`config.mk`:
```
export PLATFORM = ihp-sg13g2
export DESIGN_NAME = proto245a_device
export DESIGN_NICKNAME = d
export VERILOG_FILES = /design/src/rtl/proto245a_device.sv
export SDC_FILE = /design/constraint.sdc
export NUM_CORES = 1
export LEC_CHECK = 0
export BUFFER_PORTS_ARGS = -buffer_cell sg13g2_buf_2
export CORE_ASPECT_RATIO = 1.75
export CORE_MARGIN = 20
export CORE_UTILIZATION = 62
export DETAILED_ROUTE_END_ITERATION = 8
export GPL_TIMING_DRIVEN = 0
export PLACE_DENSITY = 0.84
export SETUP_SLACK_MARGIN = 0.1
export SLEW_MARGIN = 20
export SYNTH_ARGS = -nofsm -noshare
export SYNTH_HDL_FRONTEND = slang
export SYNTH_SLANG_ARGS = --single-unit
```
`constraint.sdc`:
```
create_clock -name ft_clk -period 3 [get_ports ft_clk]
set_input_delay 0.15 -clock ft_clk [delete_from_list [all_inputs] [get_ports ft_clk]]
set_output_delay 0.15 -clock ft_clk [all_outputs]
set_load 0.1 [all_outputs]
```
`src/rtl/proto245a_device.sv`:
```
// proto245a_device: FT245-style FIFO chip model answering RD#/WR# strobes from an FPGA master.
// Define PROTO245A_DEVICE_PROT_CHECK_EN to build the sticky protocol checker behind prot_err.
module proto245a_device #(
   parameter int DATA_W         = 8,
   parameter int FIFO_DEPTH     = 16,
   parameter int SYNC_STAGES    = 2,
   parameter int RECOVERY_TICKS = 4
) (
   input  logic                         ft_clk,
   input  logic                         ft_rstn,
   input  logic                         ft_rdn,
   input  logic                         ft_wrn,
   input  logic [DATA_W-1:0]            ft_din,
   output logic [DATA_W-1:0]            ft_dout,
   output logic                         ft_dout_oe,
   output logic                         ft_rxfn,
   output logic                         ft_txen,
   input  logic [DATA_W-1:0]            h2f_wdata,
   input  logic                         h2f_wr,
   output logic                         h2f_full,
   input  logic                         f2h_rd,
   output logic [DATA_W-1:0]            f2h_rdata,
   output logic                         f2h_rvalid,
   output logic                         f2h_empty,
   output logic [$clog2(FIFO_DEPTH):0]  h2f_count,
   output logic [$clog2(FIFO_DEPTH):0]  f2h_count,
   output logic [3:0]                   prot_err
);
   localparam int AW = $clog2(FIFO_DEPTH);
   localparam int CW = AW + 1;
   localparam int RW = (RECOVERY_TICKS > 1) ? $clog2(RECOVERY_TICKS) : 1;
   localparam logic [RW-1:0] REC_LOAD = RW'(RECOVERY_TICKS - 1);
   localparam logic [CW-1:0] DEPTH_C  = CW'(FIFO_DEPTH);

   localparam logic [2:0] ST_IDLE   = 3'd0;
   localparam logic [2:0] ST_RD_ACT = 3'd1;
   localparam logic [2:0] ST_RD_REC = 3'd2;
   localparam logic [2:0] ST_WR_ACT = 3'd3;
   localparam logic [2:0] ST_WR_REC = 3'd4;

   logic [SYNC_STAGES-1:0] rdn_sync, wrn_sync;
   logic                   rdn_s, wrn_s;
   logic [DATA_W-1:0]      din_r, wr_hold;
   logic [DATA_W-1:0]      h2f_mem [FIFO_DEPTH];
   logic [DATA_W-1:0]      f2h_mem [FIFO_DEPTH];
   logic [CW-1:0]          h2f_wp, h2f_rp, f2h_wp, f2h_rp;
   logic [CW-1:0]          h2f_cnt_nxt, f2h_cnt_nxt;
   logic                   h2f_empty, f2h_full;
   logic                   h2f_push, h2f_pop, f2h_push, f2h_pop;
   logic [2:0]             state, state_nxt;
   logic [RW-1:0]          rec_cnt, rec_nxt;

   // Strobes are asynchronous to ft_clk; synchronizers idle high like the strobes.
   always_ff @(posedge ft_clk or negedge ft_rstn) begin
      if (!ft_rstn) begin
         rdn_sync <= '1;
         wrn_sync <= '1;
      end else begin
         rdn_sync <= {rdn_sync[SYNC_STAGES-2:0], ft_rdn};
         wrn_sync <= {wrn_sync[SYNC_STAGES-2:0], ft_wrn};
      end
   end

   assign rdn_s = rdn_sync[SYNC_STAGES-1];
   assign wrn_s = wrn_sync[SYNC_STAGES-1];

   assign h2f_count   = h2f_wp - h2f_rp;
   assign f2h_count   = f2h_wp - f2h_rp;
   assign h2f_full    = (h2f_count == DEPTH_C);
   assign h2f_empty   = (h2f_count == '0);
   assign f2h_full    = (f2h_count == DEPTH_C);
   assign f2h_empty   = (f2h_count == '0);

   // A host push into a full h2f is only legal when the device pops in the same cycle.
   assign h2f_push    = h2f_wr & (~h2f_full | h2f_pop);
   assign f2h_pop     = f2h_rd & ~f2h_empty;
   assign h2f_cnt_nxt = h2f_count + CW'(h2f_push) - CW'(h2f_pop);
   assign f2h_cnt_nxt = f2h_count + CW'(f2h_push) - CW'(f2h_pop);

   always_comb begin
      state_nxt = state;
      rec_nxt   = rec_cnt;
      h2f_pop   = 1'b0;
      f2h_push  = 1'b0;
      case (state)
         ST_IDLE: begin
            if (!rdn_s && !h2f_empty)
               state_nxt = ST_RD_ACT;
            else if (!wrn_s && !f2h_full)
               state_nxt = ST_WR_ACT;
         end
         ST_RD_ACT: begin
            if (rdn_s) begin
               h2f_pop   = 1'b1;
               rec_nxt   = REC_LOAD;
               state_nxt = ST_RD_REC;
            end
         end
         ST_WR_ACT: begin
            if (wrn_s) begin
               f2h_push  = 1'b1;
               rec_nxt   = REC_LOAD;
               state_nxt = ST_WR_REC;
            end
         end
         ST_RD_REC, ST_WR_REC: begin
            if (rec_cnt == '0)
               state_nxt = ST_IDLE;
            else
               rec_nxt = rec_cnt - 1'b1;
         end
         default: state_nxt = ST_IDLE;
      endcase
   end

   // Buffer storage and write holding register carry no reset.
   always_ff @(posedge ft_clk) begin
      din_r <= ft_din;
      if (h2f_push)
         h2f_mem[h2f_wp[AW-1:0]] <= h2f_wdata;
      if (f2h_push)
         f2h_mem[f2h_wp[AW-1:0]] <= wr_hold;
      if ((state == ST_IDLE && state_nxt == ST_WR_ACT) || (state == ST_WR_ACT && !wrn_s))
         wr_hold <= din_r;
   end

   always_ff @(posedge ft_clk or negedge ft_rstn) begin
      if (!ft_rstn) begin
         state      <= ST_IDLE;
         rec_cnt    <= '0;
         h2f_wp     <= '0;
         h2f_rp     <= '0;
         f2h_wp     <= '0;
         f2h_rp     <= '0;
         ft_dout    <= '0;
         ft_dout_oe <= 1'b0;
         ft_rxfn    <= 1'b1;
         ft_txen    <= 1'b0;
         f2h_rdata  <= '0;
         f2h_rvalid <= 1'b0;
      end else begin
         state   <= state_nxt;
         rec_cnt <= rec_nxt;
         if (h2f_push) h2f_wp <= h2f_wp + 1'b1;
         if (h2f_pop)  h2f_rp <= h2f_rp + 1'b1;
         if (f2h_push) f2h_wp <= f2h_wp + 1'b1;
         if (f2h_pop)  f2h_rp <= f2h_rp + 1'b1;
         if (state == ST_IDLE && state_nxt == ST_RD_ACT) begin
            ft_dout    <= h2f_mem[h2f_rp[AW-1:0]];
            ft_dout_oe <= 1'b1;
         end else if (h2f_pop) begin
            ft_dout_oe <= 1'b0;
         end
         f2h_rvalid <= f2h_pop;
         if (f2h_pop)
            f2h_rdata <= f2h_mem[f2h_rp[AW-1:0]];
         ft_rxfn <= (h2f_cnt_nxt == '0) | (state_nxt == ST_RD_REC);
         ft_txen <= (f2h_cnt_nxt == DEPTH_C) | (state_nxt == ST_WR_REC);
      end
   end

`ifdef PROTO245A_DEVICE_PROT_CHECK_EN
   // hist[0] is last cycle's strobe, hist[1] the one before; 2'b10 then high means a 1-cycle pulse.
   logic [1:0] rd_hist, wr_hist;

   always_ff @(posedge ft_clk or negedge ft_rstn) begin
      if (!ft_rstn) begin
         prot_err <= '0;
         rd_hist  <= 2'b11;
         wr_hist  <= 2'b11;
      end else begin
         rd_hist <= {rd_hist[0], rdn_s};
         wr_hist <= {wr_hist[0], wrn_s};
         if (!rdn_s && !wrn_s)
            prot_err[0] <= 1'b1;
         if (state == ST_IDLE && !rdn_s && ft_rxfn)
            prot_err[1] <= 1'b1;
         if (state == ST_IDLE && !wrn_s && ft_txen)
            prot_err[2] <= 1'b1;
         if ((rdn_s && rd_hist == 2'b10) || (wrn_s && wr_hist == 2'b10))
            prot_err[3] <= 1'b1;
      end
   end
`else
   assign prot_err = '0;
`endif

endmodule

```
`ihp-sg13g2_excerpts/config.mk`:
```
# Excerpt of ihp-sg13g2/config.mk
# The design's config.mk overrides what is set with ?=.
export DONT_USE_CELLS += \
sg13g2_lgcp_1 \
sg13g2_sighold \
sg13g2_slgcp_1 \
sg13g2_dfrbp_2
export IO_PLACER_V ?= Metal2
export IO_PLACER_H ?= Metal3
export MIN_ROUTING_LAYER    ?= Metal2
export MAX_ROUTING_LAYER    ?= Metal5
```
`ihp-sg13g2_excerpts/tech.lef`:
```
# Excerpt of ihp-sg13g2/lef/sg13g2_tech.lef
LAYER Metal2
  TYPE ROUTING ;
  DIRECTION VERTICAL ;
  PITCH 0.48 ;
  WIDTH 0.20 ;
END Metal2
LAYER Metal3
  TYPE ROUTING ;
  DIRECTION HORIZONTAL ;
  PITCH 0.42 ;
  WIDTH 0.20 ;
END Metal3
LAYER Metal4
  TYPE ROUTING ;
  DIRECTION VERTICAL ;
  PITCH 0.48 ;
  WIDTH 0.20 ;
END Metal4
LAYER Metal5
  TYPE ROUTING ;
  DIRECTION HORIZONTAL ;
  PITCH 0.42 ;
  WIDTH 0.20 ;
END Metal5
# Excerpt of ihp-sg13g2/lef/sg13g2_stdcell.lef
SITE CoreSite
  CLASS CORE ;
  SIZE 0.48 BY 3.78 ;
END CoreSite
```
`ihp-sg13g2_excerpts/setRC.tcl`:
```
# Excerpt of ihp-sg13g2/setRC.tcl
# kohm/um and pF/um, for estimates until the routed wires are extracted.
set_layer_rc -layer Metal2 -resistance 2.53519E-03 -capacitance 1.69121E-04
set_layer_rc -layer Metal3 -resistance 1.54329E-03 -capacitance 1.82832E-04
set_layer_rc -layer Metal4 -resistance 6.31424E-04 -capacitance 1.66454E-04
set_layer_rc -layer Metal5 -resistance 6.84051E-04 -capacitance 8.57431E-05
set_wire_rc -signal -resistance 2.07259E-03 -capacitance 1.73072E-04
set_wire_rc -clock -resistance 2.48603E-03 -capacitance 1.44812E-04
```
`ihp-sg13g2_excerpts/cells.lib`:
```
/* Excerpt of the cell library that the flow read, with its values unchanged. Cells: for some kinds
   of gate, the type with the most instances after synthesis (run 1). It also covers part of the
   worst setup path after synthesis (run 1). Some of that path's arcs have their delay table, with
   only the index points near the path's slews and loads. Where several tables fit an arc's edges,
   the slowest sets its delay; tables that set no delay on this path are left out. Other cells,
   attributes and tables are omitted. */
/* ihp-sg13g2/lib/sg13g2_stdcell_typ_1p20V_25C.lib */
library (sg13g2_stdcell_typ_1p20V_25C) {
  delay_model : table_lookup;
  capacitive_load_unit (1,pf);
  leakage_power_unit : "1pW";
  time_unit : "1ns";
  voltage_unit : "1V";
  input_threshold_pct_fall : 50;
  input_threshold_pct_rise : 50;
  nom_temperature : 25;
  nom_voltage : 1.2;
  output_threshold_pct_fall : 50;
  output_threshold_pct_rise : 50;
  slew_lower_threshold_pct_fall : 20;
  slew_lower_threshold_pct_rise : 20;
  slew_upper_threshold_pct_fall : 80;
  slew_upper_threshold_pct_rise : 80;
  operating_conditions (sg13g2_stdcell_typ_1p20V_25C) {
    process : 1;
    temperature : 25;
    voltage : 1.2;
  }
  lu_table_template (TIMING_DELAY_7x7ds1) {
    variable_1 : input_net_transition;
    variable_2 : total_output_net_capacitance;
  }
  cell (sg13g2_a21oi_2) {
    area : 14.5152;
    pin (Y) {
      direction : "output";
      function : "!((A1*A2)+B1)";
      timing () {
        related_pin : "B1";
        timing_sense : negative_unate;
        timing_type : combinational;
        when : "(A1 * !A2)";
        cell_rise (TIMING_DELAY_7x7ds1) {
          index_1 ("0.0186, 0.0966, 0.174");
          index_2 ("0.078, 0.1296, 0.216");
          values ( \
            "0.267732, 0.416975, 0.666553", \
            "0.303201, 0.452871, 0.702881", \
            "0.338157, 0.487712, 0.737717" \
          );
        }
      }
    }
    pin (A1) {
      direction : "input";
      capacitance : 0.00581304;
    }
    pin (A2) {
      direction : "input";
      capacitance : 0.00608028;
    }
    pin (B1) {
      direction : "input";
      capacitance : 0.00564011;
    }
  }
  cell (sg13g2_buf_1) {
    area : 7.2576;
    cell_leakage_power : 110.317;
    pin (X) {
      direction : "output";
      function : "A";
    }
    pin (A) {
      direction : "input";
      capacitance : 0.00226339;
    }
  }
  cell (sg13g2_dfrbpq_1) {
    area : 48.9888;
    cell_leakage_power : 510.516;
    pin (Q) {
      direction : "output";
      function : "IQ";
    }
    pin (CLK) {
      direction : "input";
      capacitance : 0.00276968;
    }
    pin (D) {
      direction : "input";
      capacitance : 0.00141962;
    }
    pin (RESET_B) {
      direction : "input";
      capacitance : 0.00508666;
    }
    ff (IQ,IQN) {
      clear : "RESET_B'";
      clocked_on : "CLK";
      next_state : "D";
    }
  }
  cell (sg13g2_mux2_1) {
    area : 18.144;
    cell_leakage_power : 246.339;
    pin (X) {
      direction : "output";
      function : "(!S*A0)+(S*A1)";
    }
    pin (A0) {
      direction : "input";
      capacitance : 0.00278055;
    }
    pin (A1) {
      direction : "input";
      capacitance : 0.00288461;
    }
    pin (S) {
      direction : "input";
      capacitance : 0.00505031;
    }
  }
  cell (sg13g2_nor2_1) {
    area : 7.2576;
    cell_leakage_power : 82.9235;
    pin (Y) {
      direction : "output";
      function : "!(A+B)";
    }
    pin (A) {
      direction : "input";
      capacitance : 0.00304068;
    }
    pin (B) {
      direction : "input";
      capacitance : 0.00291906;
    }
  }
  cell (sg13g2_nor3_1) {
    area : 9.072;
    pin (Y) {
      direction : "output";
      function : "!(A+B+C)";
      timing () {
        related_pin : "C";
        timing_sense : negative_unate;
        timing_type : combinational;
        cell_rise (TIMING_DELAY_7x7ds1) {
          index_1 ("0.3294, 0.6408");
          index_2 ("0.001, 0.0234");
          values ( \
            "0.11943, 0.375461", \
            "0.152682, 0.473243" \
          );
        }
      }
    }
    pin (A) {
      direction : "input";
      capacitance : 0.00301098;
    }
    pin (B) {
      direction : "input";
      capacitance : 0.00302226;
    }
    pin (C) {
      direction : "input";
      capacitance : 0.00289876;
    }
  }
  cell (sg13g2_o21ai_1) {
    area : 9.072;
    pin (Y) {
      direction : "output";
      function : "!((A1+A2)*B1)";
      timing () {
        related_pin : "B1";
        timing_sense : negative_unate;
        timing_type : combinational;
        when : "(!A1 * A2)";
        cell_fall (TIMING_DELAY_7x7ds1) {
          index_1 ("0.0966, 0.174, 0.3294");
          index_2 ("0.001, 0.0234, 0.039");
          values ( \
            "0.0513187, 0.164905, 0.230136", \
            "0.0623565, 0.198658, 0.268314", \
            "0.0764785, 0.250706, 0.332275" \
          );
        }
      }
    }
    pin (A1) {
      direction : "input";
      capacitance : 0.00337155;
    }
    pin (A2) {
      direction : "input";
      capacitance : 0.0033406;
    }
    pin (B1) {
      direction : "input";
      capacitance : 0.00320963;
    }
  }
  cell (sg13g2_xor2_1) {
    area : 14.5152;
    pin (X) {
      direction : "output";
      function : "(A^B)";
      timing () {
        related_pin : "B";
        timing_sense : non_unate;
        timing_type : combinational;
        cell_fall (TIMING_DELAY_7x7ds1) {
          index_1 ("0.0966, 0.174");
          index_2 ("0.039, 0.0648, 0.108");
          values ( \
            "0.240803, 0.346388, 0.522808", \
            "0.281447, 0.388427, 0.564772" \
          );
        }
      }
    }
    pin (A) {
      direction : "input";
      capacitance : 0.00574527;
    }
    pin (B) {
      direction : "input";
      capacitance : 0.00513561;
    }
  }
}
```
Yosys cells after proc, flatten, opt, wreduce, memory -nomap -nowiden
Memory sizes are Yosys's and may differ from the RTL's. A register that Yosys moved wholly into a read port is not among the register bits.
Cells that the tools add are included.
Widths: inputs -> output; s select.
{"block": "classes", "n_addsub": 11, "eq_ne": 14, "n_mux": 20, "bitwise": 7, "n_reduce_logical": 21}
{"cell": "$add 5x1->5 const B", "n": 4}
{"cell": "$eq 5x5->1 const B", "n": 3}
{"cell": "$logic_not 5->1", "n": 3}
{"cell": "$mux 3", "n": 5}
{"cell": "$eq 3x2->1 const B", "n": 4}
{"cell": "$pmux 3 s4", "n": 1}
{"cell": "$add 5x1->5", "n": 2}
{"cell": "$mux 1", "n": 10}
{"cell": "$sub 5x1->5", "n": 2}
{"cell": "$sub 5x5->5", "n": 2}
{"cell": "$eq 3x1->1 const B", "n": 2}
{"cell": "$eq 3x3->1 const B", "n": 2}
{"cell": "$logic_not 1->1", "n": 6}
{"cell": "$mux 2", "n": 3}
{"cell": "$ne 2x2->1 const B", "n": 3}
{"cell": "$pmux 2 s3", "n": 1}
{"cell": "$logic_and 1x1->1", "n": 5}
{"cell": "$reduce_and 4->1", "n": 1}
{"cell": "$logic_not 3->1", "n": 1}
{"cell": "$or 1x1->1", "n": 3}
{"cell": "$reduce_bool 3->1", "n": 1}
{"cell": "$and 1x1->1", "n": 2}
{"cell": "$logic_not 2->1", "n": 1}
{"cell": "$not 1->1", "n": 2}
{"cell": "other kinds (4)", "n": 4}
{"block": "totals", "reg_bits": 49, "ramBits": 256, "input_bits": 22, "out_inout_bits": 36, "memories": 2}
{"name": "f2h_mem", "depth": 16, "word_bits": 8, "read_ports": 1, "rd_ports_with_merged_regs": 1, "wr": 1, "line_no": "45", "source": "logic [DATA_W-1:0] f2h_mem [FIFO_DEPTH];"}
{"name": "h2f_mem", "depth": 16, "word_bits": 8, "read_ports": 1, "rd_ports_with_merged_regs": 1, "wr": 1, "line_no": "44", "source": "logic [DATA_W-1:0] h2f_mem [FIFO_DEPTH];"}

Longest topological paths before layout
Gate-level depths: netlist (run 1).
{"block": "depth", "word_depth": 10, "depth_mapped": 11, "ltp_nobuf": 7}

Least setup slack after synthesis (run 1)
No wires, ideal clock.
{"block": "synth_timing", "path_kind": "register to register", "startpoint": "register f2h_rp[0]", "endpoint": "register f2h_rdata[0] (read register of f2h_mem)", "t_arrival_ns": 2.121, "required_ns": 2.874, "setup_slack_ns": 0.753, "stages_incl_launch_ff": 9, "period_less_slack_ns": 2.247, "cell_sequence": "dfrbpq_1 buf_2 xor2_1 nor3_1 o21ai_1 a21oi_2 nand2b_1 buf_2 mux2_1"}
{"block": "synth_between", "elab_chain_len": 4}
{"item": "start, declared", "line_no": "46", "source": "logic [CW-1:0] h2f_wp, h2f_rp, f2h_wp, f2h_rp;"}
{"item": "start signal, assigned", "line_no": "147", "source": "if (f2h_pop) f2h_rp <= f2h_rp + 1'b1;"}
{"item": "$sub 5x5->5", "line_no": "68", "source": "assign f2h_count = f2h_wp - f2h_rp;"}
{"item": "named net f2h_count[0]", "line_no": "26", "source": "output logic [$clog2(FIFO_DEPTH):0] f2h_count,"}
{"item": "$logic_not 5->1", "line_no": "72", "source": "assign f2h_empty = (f2h_count == '0);"}
{"item": "named net f2h_empty", "line_no": "24", "source": "output logic f2h_empty,"}
{"item": "$not 1->1", "line_no": "76", "source": "assign f2h_pop = f2h_rd & ~f2h_empty;"}
{"item": "$and 1x1->1", "line_no": "76"}
{"item": "end, declared", "line_no": "22", "source": "output logic [DATA_W-1:0] f2h_rdata,"}
The timed path passes the listed nets, and every way through them passes these cells.
A chain may end at the register's enable or synchronous reset.

Worst setup path after layout (run 1)
{"block": "layout_timing", "startpoint": "register h2f_rp[0]", "endpoint": "register wr_hold[2]"}
{"block": "layout_between", "elab_chain_len": 9}
{"item": "start, declared", "line_no": "46"}
{"item": "start signal, assigned", "line_no": "145", "source": "if (h2f_pop) h2f_rp <= h2f_rp + 1'b1;"}
{"item": "$sub 5x5->5", "line_no": "67", "source": "assign h2f_count = h2f_wp - h2f_rp;"}
{"item": "$logic_not 5->1", "line_no": "70", "source": "assign h2f_empty = (h2f_count == '0);"}
{"item": "$logic_not 1->1", "line_no": "87", "source": "if (!rdn_s && !h2f_empty)"}
{"item": "$logic_and 1x1->1", "line_no": "87"}
{"item": "$mux 3", "line_no": "87"}
{"item": "$pmux 3 s4", "line_no": "85", "source": "case (state)"}
{"item": "$eq 3x2->1", "line_no": "123", "source": "if ((state == ST_IDLE && state_nxt == ST_WR_ACT) || (state == ST_WR_ACT && !wrn_s))"}
{"item": "$logic_and 1x1->1", "line_no": "123"}
{"item": "$logic_or 1x1->1", "line_no": "123"}
{"item": "end signal, assigned", "line_no": "124", "source": "wr_hold <= din_r;"}
{"item": "end, declared", "line_no": "43", "source": "logic [DATA_W-1:0] din_r, wr_hold;"}
No other way between the ends.

Use of the excerpt's cells after synthesis (run 1)
{"cell": "dfrbpq_1", "n": 321, "area_um2": 15725.4}
{"cell": "mux2_1", "n": 273, "area_um2": 4953.3}
{"cell": "buf_1", "n": 65, "area_um2": 471.7}
{"cell": "nor2_1", "n": 32, "area_um2": 232.2}
{"cell": "o21ai_1", "n": 13, "area_um2": 117.9}
{"cell": "nor3_1", "n": 11, "area_um2": 99.8}
{"cell": "xor2_1", "n": 8, "area_um2": 116.1}
{"cell": "a21oi_2", "n": 1, "area_um2": 14.5}
{"cell": "other types (28)", "n": 300, "area_um2": 5515.7}
{"cell": "total", "n": 1024, "area_um2": 27246.7}

Slew, load and delay along the worst setup path after synthesis (run 1)
No wires, ideal clock.
{"block": "synth_path_start", "path_kind": "register to register", "launch_clk_at_ns": 0.0000}
{"cell": "dfrbpq_1", "arc": "CLK->Q", "edges": "rise->rise", "input_slew_ns": 0.0000, "fanout": 2, "load_cap_pF": 0.0050, "cell_delay_ns": 0.1589, "t_out_ns": 0.1589}
{"cell": "buf_2", "arc": "A->X", "edges": "rise->rise", "input_slew_ns": 0.0324, "fanout": 10, "load_cap_pF": 0.0711, "cell_delay_ns": 0.1670, "t_out_ns": 0.3259}
{"cell": "xor2_1", "arc": "B->X", "edges": "rise->fall", "input_slew_ns": 0.1532, "fanout": 3, "load_cap_pF": 0.1057, "cell_delay_ns": 0.5442, "t_out_ns": 0.8701}
{"cell": "nor3_1", "arc": "C->Y", "edges": "fall->rise", "input_slew_ns": 0.5995, "fanout": 3, "load_cap_pF": 0.0079, "cell_delay_ns": 0.2443, "t_out_ns": 1.1144}
{"cell": "o21ai_1", "arc": "B1->Y", "edges": "rise->fall", "input_slew_ns": 0.2186, "fanout": 2, "load_cap_pF": 0.0083, "cell_delay_ns": 0.1144, "t_out_ns": 1.2288}
{"cell": "a21oi_2", "arc": "B1->Y", "edges": "fall->rise", "input_slew_ns": 0.0921, "fanout": 7, "load_cap_pF": 0.1165, "cell_delay_ns": 0.4129, "t_out_ns": 1.6416}
{"cell": "nand2b_1", "arc": "A_N->Y", "edges": "rise->rise", "input_slew_ns": 0.4985, "fanout": 1, "load_cap_pF": 0.0027, "cell_delay_ns": 0.1632, "t_out_ns": 1.8049}
{"cell": "buf_2", "arc": "A->X", "edges": "rise->rise", "input_slew_ns": 0.0410, "fanout": 10, "load_cap_pF": 0.0488, "cell_delay_ns": 0.1401, "t_out_ns": 1.9449}
{"cell": "mux2_1", "arc": "S->X", "edges": "rise->fall", "input_slew_ns": 0.1083, "fanout": 1, "load_cap_pF": 0.0014, "cell_delay_ns": 0.1765, "t_out_ns": 2.1214}
{"block": "synth_capture", "t_arrival_ns": 2.1214, "required_ns": 2.8739, "setup_slack_ns": 0.7525}

==> flow_summary_export.csv, run 1 <==
group,metric,value,unit
outcome,run_status,"finished clean",
synthesis,syn-instance-count,1024,
placement,port_buffers,43,
floorplan,initial_core_util,63.4,%
detailed_routing,routed_via_density,6.27,
floorplan,fp.dieW,198,um
global_route,groute.layer.metal2.usage,29.9,%
flow_run,cap_viol_max_count,0,
sta,final-hold-violation-count,0,
power,leakage,904,nW
synthesis,postSynthRegisterBits,321,
min_path,hold_class,"in2reg",
sta,rsz0062_at_grt,"no",
global_route,number_of_antenna_violations_at_the_first_check_in_global_routing,0,
detailed_routing,route.final.wire_length,47900,um
placement,count_of_placed_standard_cells_including_taps,1401,
placement,finalWeightedCongestion,0.475,
power,share_of_total_power_consumed_by_net_switching,27.0,%
sta,timing.clock.skew,0.00976,ns
final_layout,fin_cells,1470,
clock_network,clock_latency,0.32,ns
detailed_routing,remaining_drc_errors,0,
power,clock_network_power_share,21.0,%
synthesis,synth_area,27200,um2
detailed_routing,drt-pass1-iter-count,4,
clock_network,htree_num_levels,3,
detailed_routing,num_vias,9219,
floorplan,floorplan.io_pins,58,
final_layout,num-nets-final,1485,
sta,fmaxAchievable,417,MHz
synthesis,yosysWarnings,1,
sta,drv_fanout,0,
floorplan,die_height,317,um
detailed_routing,drt_initial_violations,520,
power,comb_power_share,33.2,%
clock_network,postCtsResizedCells,0,
floorplan,std_cell_rows,72,
power,power.switching,4.95,mW
setup_path,crit_path_end_kind,"flop",
detailed_routing,ant_nets,0,
synthesis,synthesized_area_divided_by_synthesized_cell_count,26.6,um2
power,power.ir.vdd_worst,19500,uV
sta,finalSetupViolations,0,
power,cell_internal_power,13.4,mW
global_route,global_route_usage_over_all_layers,10.1,%
floorplan,core,43000,um2
setup_path,critical_path_peak_fanout,8,
clock_network,clock-sinks,321,
global_route,pin_count_of_the_biggest_net_entering_global_routing,9,
clock_network,clock-root-buffer,"sg13g2_buf_8",
sta,finalSetupTns,0,ns
sta,worst-slew-pin-transition,0.521,ns
setup_path,start_kind,"flop",
setup_path,timing.setup.critical_path_class,"reg2reg",
power,p_seq_share,45.8,%
power,power_density,561,nW/um2
final_layout,diodes,0,
final_layout,layout-drive-gt1-share,10.9,%
global_route,wire_length_of_the_first_global_routing_pass,72000,um
global_route,gr_busiest_metal,"Metal2",
final_layout,area.growth.synth_to_final,19.9,%
clock_network,clkSlewWorstSetupHoldPaths,0.03,ns
synthesis,synth_sequential_area_ratio,57.7,%
synthesis,number_of_unique_standard_cell_types_used_by_synthesis,36,
global_route,use_metal3,12.0,%
clock_network,cts_buffer_depth,3,
sta,final_cycle_utilization_of_the_critical_path,79.9,%
global_route,grt_residual_overflow,0,
detailed_routing,route.detailed.wl_per_inst,32.6,um
global_route,via_count_of_the_first_global_routing_pass,9534,
clock_network,tritoncts,"built",
placement,dpl.hpwl,35800,um
clock_network,cts-buffers-inserted,50,
global_route,grtUsagemetal4,0.402,%
floorplan,num_tap_cells,0,
setup_path,timing.critical_path.arrival,2.59,ns
sta,maxSlewHeadroom,79.2,%
floorplan,die_footprint,63000,um2
setup_path,worst-endpoint-required,3.19,ns
sta,fin_crit,2.40,ns
sta,maxSlewViolCount,0,
[per-stage QoR]
step | instance area (um2) | hold slack [ns] | utilization [%] | worst slack, ns | power, mW
final | 32700 | 0.0964 | 76.0 | 0.604 | 18.3
after global routing | 32700 | 0.0845 | 76.0 | 0.486 | 19.0
after CTS | 32700 | 0.0683 | 76.0 | 0.635 | 18.4
after detailed placement | 30100 | 0.184 | 69.9 | 0.664 | 14.5
after global placement | 29600 | 0.185 | 68.9 | 1.29 | 14.2
after floorplan | 29200 | 0.182 | - | 0.753 | 13.1
[routing by layer]
metal | share of wire, % | vias up | wire length, um
Metal3 | 34 | 218 | 16100
Metal4 | 3.1 | 0 | 1470
Metal5 | 0 | - | 0
Metal1 | - | 4631 | -
Metal2 | 63 | 4370 | 30300
[state kept, by name, indices dropped and copies added, names as in the netlist, 2 cells and up]
signal / flops
f2h_mem: 128
h2f_mem: 128
din_r: 8
f2h_rdata: 8
ft_dout: 8
wr_hold: 8
f2h_rp: 5
f2h_wp: 5
h2f_rp: 5
h2f_wp: 5
state: 3
rdn_sync: 2
rec_cnt: 2
wrn_sync: 2
[what timing repair did]
item	4_1_cts	5_1_grt
setup buffers	0	0
hold buffers	10	0
endpoints found under the hold margin	10	0
setup endpoints to repair	0	0
[critical path: stages, from the launching register on]
cell and delay (ns):
sg13g2_dfrbpq_1 0.19, sg13g2_buf_8 0.08, sg13g2_buf_1 0.31, sg13g2_xnor2_1 0.20, sg13g2_and4_1 0.13, sg13g2_buf_2 0.09, sg13g2_a21oi_1 0.09, sg13g2_buf_4 0.11
sg13g2_buf_1 0.30, sg13g2_or2_1 0.18, sg13g2_a21oi_1 0.07, sg13g2_a21oi_1 0.13, sg13g2_buf_4 0.19, sg13g2_mux2_1 0.19
[power by group through the flow]
stage / logic [mW] / clock network [mW] / registers [mW]
finish: 6.08 / 3.84 / 8.40
CTS: 6.08 / 3.86 / 8.41
global placement: 5.79 / 0 / 8.39
detailed placement: 6.02 / 0 / 8.44
global route: 6.44 / 4.01 / 8.51
floorplan: 4.49 / 0 / 8.61
[Yosys cell counts (all sizes together)]
cell type | number | area share (%)
a22oi | 3 | 0.12
tiehi | 1 | 0.027
nand2 | 27 | 0.73
or2 | 6 | 0.20
nor2b | 12 | 0.43
nor3 | 13 | 0.49
a221oi | 3 | 0.16
nor2 | 32 | 0.85
and2 | 5 | 0.17
a21o | 6 | 0.28
nor4 | 2 | 0.080
inv | 15 | 0.30
xor2 | 8 | 0.43
nand2b | 13 | 0.45
a21oi | 17 | 0.59
tielo | 1 | 0.027
or3 | 3 | 0.14
o21ai | 13 | 0.43
mux2 | 281 | 19
and4 | 2 | 0.11
xnor2 | 27 | 1.4
buf | 109 | 4.0
mux4 | 80 | 11
nand4 | 4 | 0.16
nand3b | 7 | 0.33
nand3 | 13 | 0.43
dfrbpq | 321 | 58
[worst paths after layout]
path                        startpoint      endpoint  slack (ns)  cells past startpoint
max in group asynchronous      ft_rstn     h2f_rp[3]        1.98                      5
max reg2reg                  h2f_rp[0]    wr_hold[2]        0.60                     13
max                          h2f_rp[0]    wr_hold[2]        0.60                     13
min                             f2h_rd     f2h_rp[1]         0.1                      3
min in group asynchronous      ft_rstn  f2h_rdata[3]        0.37                      3
min reg2reg                wrn_sync[0]   wrn_sync[1]        0.19                      0
[layout by cell type, fill, tap and decap left out, types with 5 or more instances in the layout]
master	count
sg13g2_nor2_1	32
sg13g2_and2_1	5
sg13g2_buf_8	18
sg13g2_xor2_1	8
sg13g2_mux2_1	273
sg13g2_nor3_1	11
sg13g2_inv_1	16
sg13g2_buf_4	15
sg13g2_nor2b_1	10
sg13g2_buf_16	49
sg13g2_tiehi	272
sg13g2_a21o_1	6
sg13g2_mux4_1	80
sg13g2_buf_2	63
sg13g2_o21ai_1	13
sg13g2_nand2_1	26
sg13g2_dfrbpq_1	321
sg13g2_nand3b_1	7
sg13g2_nand2b_1	12
sg13g2_dlygate4sd3_1	10
sg13g2_nand3_1	13
sg13g2_xnor2_1	27
sg13g2_or2_1	6
sg13g2_a21oi_1	16
sg13g2_buf_1	125
sg13g2_mux2_2	8
[logic make-up (layout without fill, tap and decap cells)]
| family | after synthesis | in the layout | synth area share (%) |
|---|---|---|---|
| mux | 361 | 361 | 30.0 |
| buf+inv | 124 | 296 | 4.28 |
| simple gates | 139 | 139 | 4.56 |
| other cells | 2 | 276 | 0.0533 |
| compound gates | 42 | 42 | 1.58 |
| xor+xnor | 35 | 35 | 1.86 |
| flops | 321 | 321 | 57.7 |
[cell type report]
cell class | count | area [um2]
Inverter | 15 | 81.6
Multi-Input combinational cell | 577 | 10300
Clock buffer | 58 | 2430
Tie cell | 276 | 2000
Buffer | 109 | 1080
Clock inverter | 1 | 5.44
Timing Repair Buffer | 113 | 989
Fill cell | 1597 | 10300
Sequential cell | 321 | 15700
No activity file was read; power rests on OpenSTA's default activity.
==> inputs of run 2 (changes only) <==
--- a/config.mk
+++ b/config.mk
@@ -5,13 +5,14 @@
 export SDC_FILE = /design/constraint.sdc
 export NUM_CORES = 1
 export LEC_CHECK = 0
+export ABC_AREA = 1
 export BUFFER_PORTS_ARGS = -buffer_cell sg13g2_buf_2
 export CORE_ASPECT_RATIO = 1.75
 export CORE_MARGIN = 20
-export CORE_UTILIZATION = 62
+export CORE_UTILIZATION = 61
 export DETAILED_ROUTE_END_ITERATION = 8
 export GPL_TIMING_DRIVEN = 0
-export PLACE_DENSITY = 0.84
+export PLACE_DENSITY = 0.82
 export SETUP_SLACK_MARGIN = 0.1
 export SLEW_MARGIN = 20
 export SYNTH_ARGS = -nofsm -noshare
==> constraint.sdc (replaced) <==
create_clock -name ft_clk -period 2.3 [get_ports ft_clk]
set_input_delay 0.115 -clock ft_clk [delete_from_list [all_inputs] [get_ports ft_clk]]
set_output_delay 0.115 -clock ft_clk [all_outputs]
set_load 0.1 [all_outputs]
==> flow_summary_export.csv, run 2 <==
group,metric,value,unit
outcome,run_status,"finished clean",
setup_path,start_kind,"flop",
final_layout,final_cell_area,34500,um2
detailed_routing,routed_via_density,6.51,
power,leakage,916,nW
synthesis,synthFlopType,"sg13g2_dfrbpq_1",
placement,postPlaceCellArea,31700,um2
setup_path,crit_path_end_kind,"flop",
sta,maxSlewViolCount,0,
final_layout,area.growth.synth_to_final,21.8,%
synthesis,synthDominantAreaCellType,"sg13g2_dfrbpq_1",
placement,dpl.hpwl,56500,um
floorplan,die_footprint,66000,um2
detailed_routing,drt_initial_violations,1516,
detailed_routing,drt-pass1-iter-count,5,
sta,timing.clock.skew,0.0119,ns
clock_network,cts_buffer_depth,3,
synthesis,synthDominantCellAreaShare,55.5,%
min_path,hold_class,"in2reg",
setup_path,timing.critical_path.arrival,2.20,ns
floorplan,initial_core_util,62.3,%
sta,finalSetupViolations,0,
setup_path,critical_path.max_stage_delay,0.21,ns
min_path,holdCritStartpoint,"h2f_wdata[0]",
final_layout,layout_commonest_cell,"sg13g2_nand2_1",
setup_path,critical_path.startpoint,"state[2]",
sta,drv_fanout,0,
clock_network,htree_num_levels,3,
setup_path,worst_r2r_path_depth,12,
floorplan,core,45500,um2
final_layout,layout-drive-gt1-share,8.53,%
final_layout,post-route-util,75.9,%
synthesis,syn-instance-count,1767,
clock_network,cts-buffers-inserted,50,
synthesis,netlist_top_cells_area,"sg13g2_dfrbpq_1, sg13g2_nand2_1, sg13g2_nand3_1",
clock_network,tritoncts,"built",
placement,finalWeightedCongestion,0.546,
global_route,pin_count_of_the_biggest_net_entering_global_routing,9,
synthesis,synth_area,28400,um2
floorplan,floorplan.io_pins,58,
detailed_routing,remaining_drc_errors,0,
setup_path,ordered_cell_list_for_the_critical_path,"inv_1, nand3_1, nor2_2, inv_1, nor2b_1, buf_2, buf_1, nand3_1, buf_1, buf_1, buf_1, o21ai_1",
sta,worst-slew-pin-transition,0.386,ns
sta,fmaxAchievable,483,MHz
placement,count_of_placed_standard_cells_including_taps,2209,
setup_path,timing.setup.critical_path_class,"reg2reg",
synthesis,synthesized_area_divided_by_synthesized_cell_count,16.0,um2
placement,port_buffers,52,
synthesis,postSynthRegisterBits,321,
setup_path,worst-endpoint-required,2.43,ns
sta,fin_crit,2.07,ns
global_route,number_of_antenna_violations_at_the_first_check_in_global_routing,0,
sta,final-hold-violation-count,0,
synthesis,synth_sequential_area_ratio,55.5,%
final_layout,diodes,0,
power,power.ir.vdd_worst,49300,uV
clock_network,clock-root-buffer,"sg13g2_buf_16",
min_path,hold_depth,3,
placement,post-place-ws,-0.00573,ns
final_layout,fin_cells,2286,
setup_path,crit_path_frequent_cell,"sg13g2_buf_1",
setup_path,cp_top_family,"buffers and inverters",
floorplan,die_height,325,um
power,power.total,24.5,mW
power,power_density,710,nW/um2
floorplan,num_tap_cells,0,
setup_path,ff2ff_setup_slack,0.23,ns
sta,maxSlewHeadroom,84.6,%
synthesis,yosysWarnings,1,
global_route,grt_residual_overflow,0,
setup_path,worst-path-buf-inv,7,
detailed_routing,num_vias,14900,
setup_path,critical_path_peak_fanout,8,
setup_path,reg2reg_to,"f2h_mem[13][5]",
detailed_routing,ant_nets,0,
flow_run,cap_viol_max_count,0,
global_route,via_count_of_the_first_global_routing_pass,13700,
final_layout,layout.cells.most_common_list,"sg13g2_nand2_1, sg13g2_dfrbpq_1, sg13g2_tiehi",
setup_path,crit_path_top_delay_cell,"sg13g2_buf_1",
synthesis,number_of_unique_standard_cell_types_used_by_synthesis,32,
clock_network,clock_latency,0.28,ns
global_route,global_route_usage_over_all_layers,14.0,%
min_path,hold-path-endpoint,"h2f_mem[0][0]",
sta,setup_slack,0.230,ns
final_layout,num-nets-final,2301,
sta,final_cycle_utilization_of_the_critical_path,90.0,%
synthesis,synthMostInstantiatedCell,"sg13g2_nand2_1",
floorplan,fp.dieW,203,um
floorplan,std_cell_rows,74,
clock_network,clock-sinks,321,
detailed_routing,route.final.wire_length,71300,um
clock_network,clkSlewWorstSetupHoldPaths,0.03,ns
detailed_routing,route.detailed.wl_per_inst,31.2,um
sta,rsz0062_at_grt,"no",
synthesis,yosys-top-cells-count,"sg13g2_nand2_1, sg13g2_dfrbpq_1, sg13g2_nand3_1, sg13g2_o21ai_1, sg13g2_buf_1",
setup_path,reg2reg_from,"state[2]",
global_route,wire_length_of_the_first_global_routing_pass,104000,um
-- run 2: kinds of logic after synthesis --
logic type | after synthesis | share of synthesized area [%]
other | 2 | 0.0512
flip-flops | 321 | 55.5
AND/OR/NAND/NOR | 861 | 24.6
XOR/XNOR | 22 | 1.13
buffers and inverters | 223 | 6.89
multiplexers | 8 | 0.512
AO/OA/AOI/OAI | 330 | 11.3
-- run 2: worst register-to-register path: stages (launching register included) --
cell and delay [ns]:
sg13g2_dfrbpq_1 0.20, sg13g2_inv_1 0.07, sg13g2_nand3_1 0.12, sg13g2_nor2_2 0.16, sg13g2_inv_1 0.13, sg13g2_nor2b_1 0.07
sg13g2_buf_2 0.10, sg13g2_buf_1 0.21, sg13g2_nand3_1 0.20, sg13g2_buf_1 0.18, sg13g2_buf_1 0.15, sg13g2_buf_1 0.19
sg13g2_o21ai_1 0.14
-- run 2: worst max-delay path by stage --
stage / cells after the start / to / slack (ns)
after floorplan: 13 / f2h_rp[4] / 0.27
after global placement: 9 / ft_dout[3] / 0.25
after detailed placement: 11 / ft_dout[3] / -0.006
after CTS: 10 / ft_dout[3] / 0.12
after global routing: 17 / h2f_mem[12][5] / 0.09
final: 12 / f2h_mem[13][5] / 0.23
-- run 2: final cells by class --
| cell class | count | area [um2] |
|---|---|---|
| inverter | 73 | 439 |
| tie | 276 | 2000 |
| timing repair buffer | 186 | 1550 |
| multi-input combinational | 1221 | 10700 |
| clock inverter | 1 | 5.44 |
| clock buffer | 58 | 2630 |
| sequential | 321 | 15700 |
| buffer | 150 | 1520 |
| fill | 1976 | 11000 |
-- run 2: metal layers --
layer	GRT usage [%]	vias up	share of wire [%]	wire length, um
Metal2	40.0	6833	50	35900
Metal3	14.4	1126	30	21300
Metal5	0	-	0.050	36
Metal4	5.38	30	20	14100
Metal1	-	6888	-	-
-- run 2: metrics by stage --
| stage | hold slack, ns | TNS [ns] |
|---|---|---|
| 5_1_grt | 0.0213 | 0 |
| 3_3_place_gp | 0.184 | 0 |
| 3_5_place_dp | 0.187 | -0.00573 |
| 6_report | 0.0456 | 0 |
| 2_1_floorplan | 0.147 | 0 |
| 4_1_cts | 0.00442 | 0 |
-- run 2: power by group --
part	internal (mW)	switching [mW]	total [mW]
Sequential	10.0	0.604	10.6
Combinational	2.49	6.04	8.53
Clock	3.66	1.72	5.39
Total	16.2	8.36	24.5
-- run 2: repair_timing --
action | in CTS | in global routing
resized for setup | 3 | 6
pin swaps | 0 | 1
setup endpoints to repair | 6 | 27
setup buffers | 0 | 8
hold endpoints to repair | 10 | 0
hold buffers | 10 | 0
==> inputs of run 3 (changes only) <==
--- a/config.mk
+++ b/config.mk
@@ -12,6 +12,7 @@
 export CORE_UTILIZATION = 61
 export DETAILED_ROUTE_END_ITERATION = 8
 export GPL_TIMING_DRIVEN = 0
+export HOLD_SLACK_MARGIN = 0.05
 export PLACE_DENSITY = 0.82
 export SETUP_SLACK_MARGIN = 0.1
 export SLEW_MARGIN = 20
==> flow_summary_export.csv, run 3 (synthesized netlist as in run 2, its figures left out) <==
group,metric,value,unit
flow_run,cap_viol_max_count,0,
sta,timing.clock.skew,0.0120,ns
setup_path,critical_path_peak_fanout,8,
floorplan,die_height,325,um
power,share_of_total_power_consumed_by_net_switching,34.1,%
final_layout,layout.cells.most_common_list,"sg13g2_nand2_1, sg13g2_dfrbpq_1, sg13g2_tiehi",
power,leakage,912,nW
detailed_routing,ant_nets,0,
final_layout,layout_commonest_cell,"sg13g2_nand2_1",
clock_network,clock-sinks,321,
final_layout,num-nets-final,2308,
clock_network,clock-root-buffer,"sg13g2_buf_16",
clock_network,clkSlewWorstSetupHoldPaths,0.03,ns
sta,maxSlewViolCount,0,
floorplan,floorplan.io_pins,58,
global_route,via_count_of_the_first_global_routing_pass,13800,
setup_path,ff2ff_setup_slack,0.25,ns
sta,drv_fanout,0,
final_layout,layout-drive-gt1-share,8.50,%
clock_network,htree_num_levels,3,
setup_path,critical_path.max_stage_delay,0.24,ns
final_layout,diodes,0,
setup_path,ordered_cell_list_for_the_critical_path,"buf_4, buf_1, nand2_1, nand3_1, nand2_2, nand3_1, nand3_1, nor2_2, buf_2, buf_1, nand3_1, nand2_1",
global_route,global_route_usage_over_all_layers,14.1,%
sta,fin_crit,2.05,ns
detailed_routing,drt_initial_violations,1423,
setup_path,start_kind,"flop",
setup_path,reg2reg_from,"h2f_wp[3]",
setup_path,worst-endpoint-required,2.45,ns
detailed_routing,num_vias,14900,
floorplan,std_cell_rows,74,
sta,timing.hold.ws,0.128,ns
power,power_density,708,nW/um2
outcome,run_status,"finished clean",
placement,post-place-ws,-0.00573,ns
detailed_routing,drt-pass1-iter-count,5,
setup_path,crit_path_top_delay_cell,"sg13g2_nor2_2",
floorplan,num_tap_cells,0,
floorplan,initial_core_util,62.3,%
sta,fmaxAchievable,487,MHz
sta,worst-slew-pin-transition,0.375,ns
setup_path,worst_r2r_path_depth,12,
power,clock_network_power_share,22.0,%
detailed_routing,remaining_drc_errors,0,
sta,rsz0062_at_grt,"no",
final_layout,area.growth.synth_to_final,22.2,%
detailed_routing,route.detailed.wl_per_inst,31.2,um
setup_path,timing.setup.critical_path_class,"reg2reg",
setup_path,reg2reg_to,"h2f_mem[3][1]",
global_route,pin_count_of_the_biggest_net_entering_global_routing,9,
sta,maxSlewHeadroom,85.1,%
floorplan,core,45500,um2
global_route,wire_length_of_the_first_global_routing_pass,104000,um
sta,setup_slack,0.248,ns
power,power.total,24.5,mW
setup_path,crit_path_frequent_cell,"sg13g2_nand3_1",
sta,finalSetupViolations,0,
detailed_routing,route.final.wire_length,71500,um
sta,final_cycle_utilization_of_the_critical_path,89.2,%
clock_network,cts_buffer_depth,3,
global_route,number_of_antenna_violations_at_the_first_check_in_global_routing,0,
placement,dpl.hpwl,56500,um
setup_path,crit_path_end_kind,"flop",
min_path,hold_depth,3,
clock_network,clock_latency,0.28,ns
placement,finalWeightedCongestion,0.546,
power,comb_power_share,34.7,%
detailed_routing,routed_via_density,6.48,
power,power.switching,8.35,mW
sta,final-hold-violation-count,0,
placement,port_buffers,52,
clock_network,tritoncts,"built",
min_path,hold-path-endpoint,"h2f_mem[1][7]",
floorplan,fp.dieW,203,um
power,power.ir.vdd_worst,49700,uV
min_path,hold_class,"in2reg",
setup_path,timing.critical_path.arrival,2.20,ns
clock_network,cts-buffers-inserted,50,
global_route,grt_residual_overflow,0,
power,cell_internal_power,16.2,mW
power,p_seq_share,43.3,%
floorplan,die_footprint,66000,um2
min_path,holdCritStartpoint,"h2f_wdata[7]",
run 3: changes by cell type in the layout (fill, tap and decap cells not counted):
cell	before	now
sg13g2_dlygate4sd3_1	10	17
run 3: area by class of cell:
cell class / count / area, um2
fillers: 1968 / 10900
repair buffers: 193 / 1660
clock inverters: 1 / 5.44
inverters: 73 / 439
multi-input cells: 1221 / 10700
flip-flops and latches: 321 / 15700
plain buffers: 150 / 1520
clock buffers: 58 / 2630
tie cells: 276 / 2000
run 3: how the worst max path moves through the flow:
stage          cells past startpoint        endpoint  startpoint  slack [ns]
2_1_floorplan                     13       f2h_rp[4]   f2h_rp[1]        0.27
3_3_place_gp                       9      ft_dout[3]   h2f_rp[0]        0.25
3_5_place_dp                      11      ft_dout[3]   h2f_rp[0]      -0.006
4_1_cts                           10      ft_dout[3]   h2f_rp[0]        0.12
5_1_grt                           17  h2f_mem[12][5]   h2f_rp[2]        0.09
6_report                          12   h2f_mem[3][1]   h2f_wp[3]        0.25
run 3: layer usage:
metal	up-vias	track usage (%)	wire length [um]	part of all wire [%]
Metal1	6900	-	-	-
Metal2	6839	40.1	36400	51
Metal3	1090	14.4	21300	30
Metal4	27	5.36	13700	19
Metal5	-	0	83	0.12
run 3: critical path, delay by kind of cell, from the launching register on:
family / cells / cell delay, ns
buf+inv: 4 / 0.64
flops: 1 / 0.19
simple gates: 8 / 1.07
run 3: repair_timing:
action / in CTS / in global routing
gates resized for setup: 3 / 6
pin swaps: 0 / 1
endpoints found under the setup margin: 6 / 27
setup buffers: 0 / 8
hold buffers: 17 / 0
gates cloned: 0 / 0
hold endpoints to repair: 23 / 0
run 3: per-stage QoR:
| step | utilization [%] | instance area (um2) | cells | TNS [ns] |
|---|---|---|---|---|
| floorplan | - | 30300 | 2041 | 0 |
| global placement | 67.7 | 30800 | 2093 | 0 |
| detailed placement | 69.5 | 31700 | 2209 | -0.00573 |
| CTS | 76.0 | 34600 | 2285 | 0 |
| global route | 76.1 | 34600 | 2293 | 0 |
| finish | 76.1 | 34600 | 2293 | 0 |
run 3: power by group through the flow:
stage / clock network, mW / registers, mW / logic [mW]
2_1_floorplan: 0 / 10.9 / 5.09
6_report: 5.39 / 10.6 / 8.52
5_1_grt: 5.57 / 10.7 / 9.15
3_3_place_gp: 0 / 10.6 / 7.64
4_1_cts: 5.38 / 10.6 / 8.38
3_5_place_dp: 0 / 10.6 / 8.27
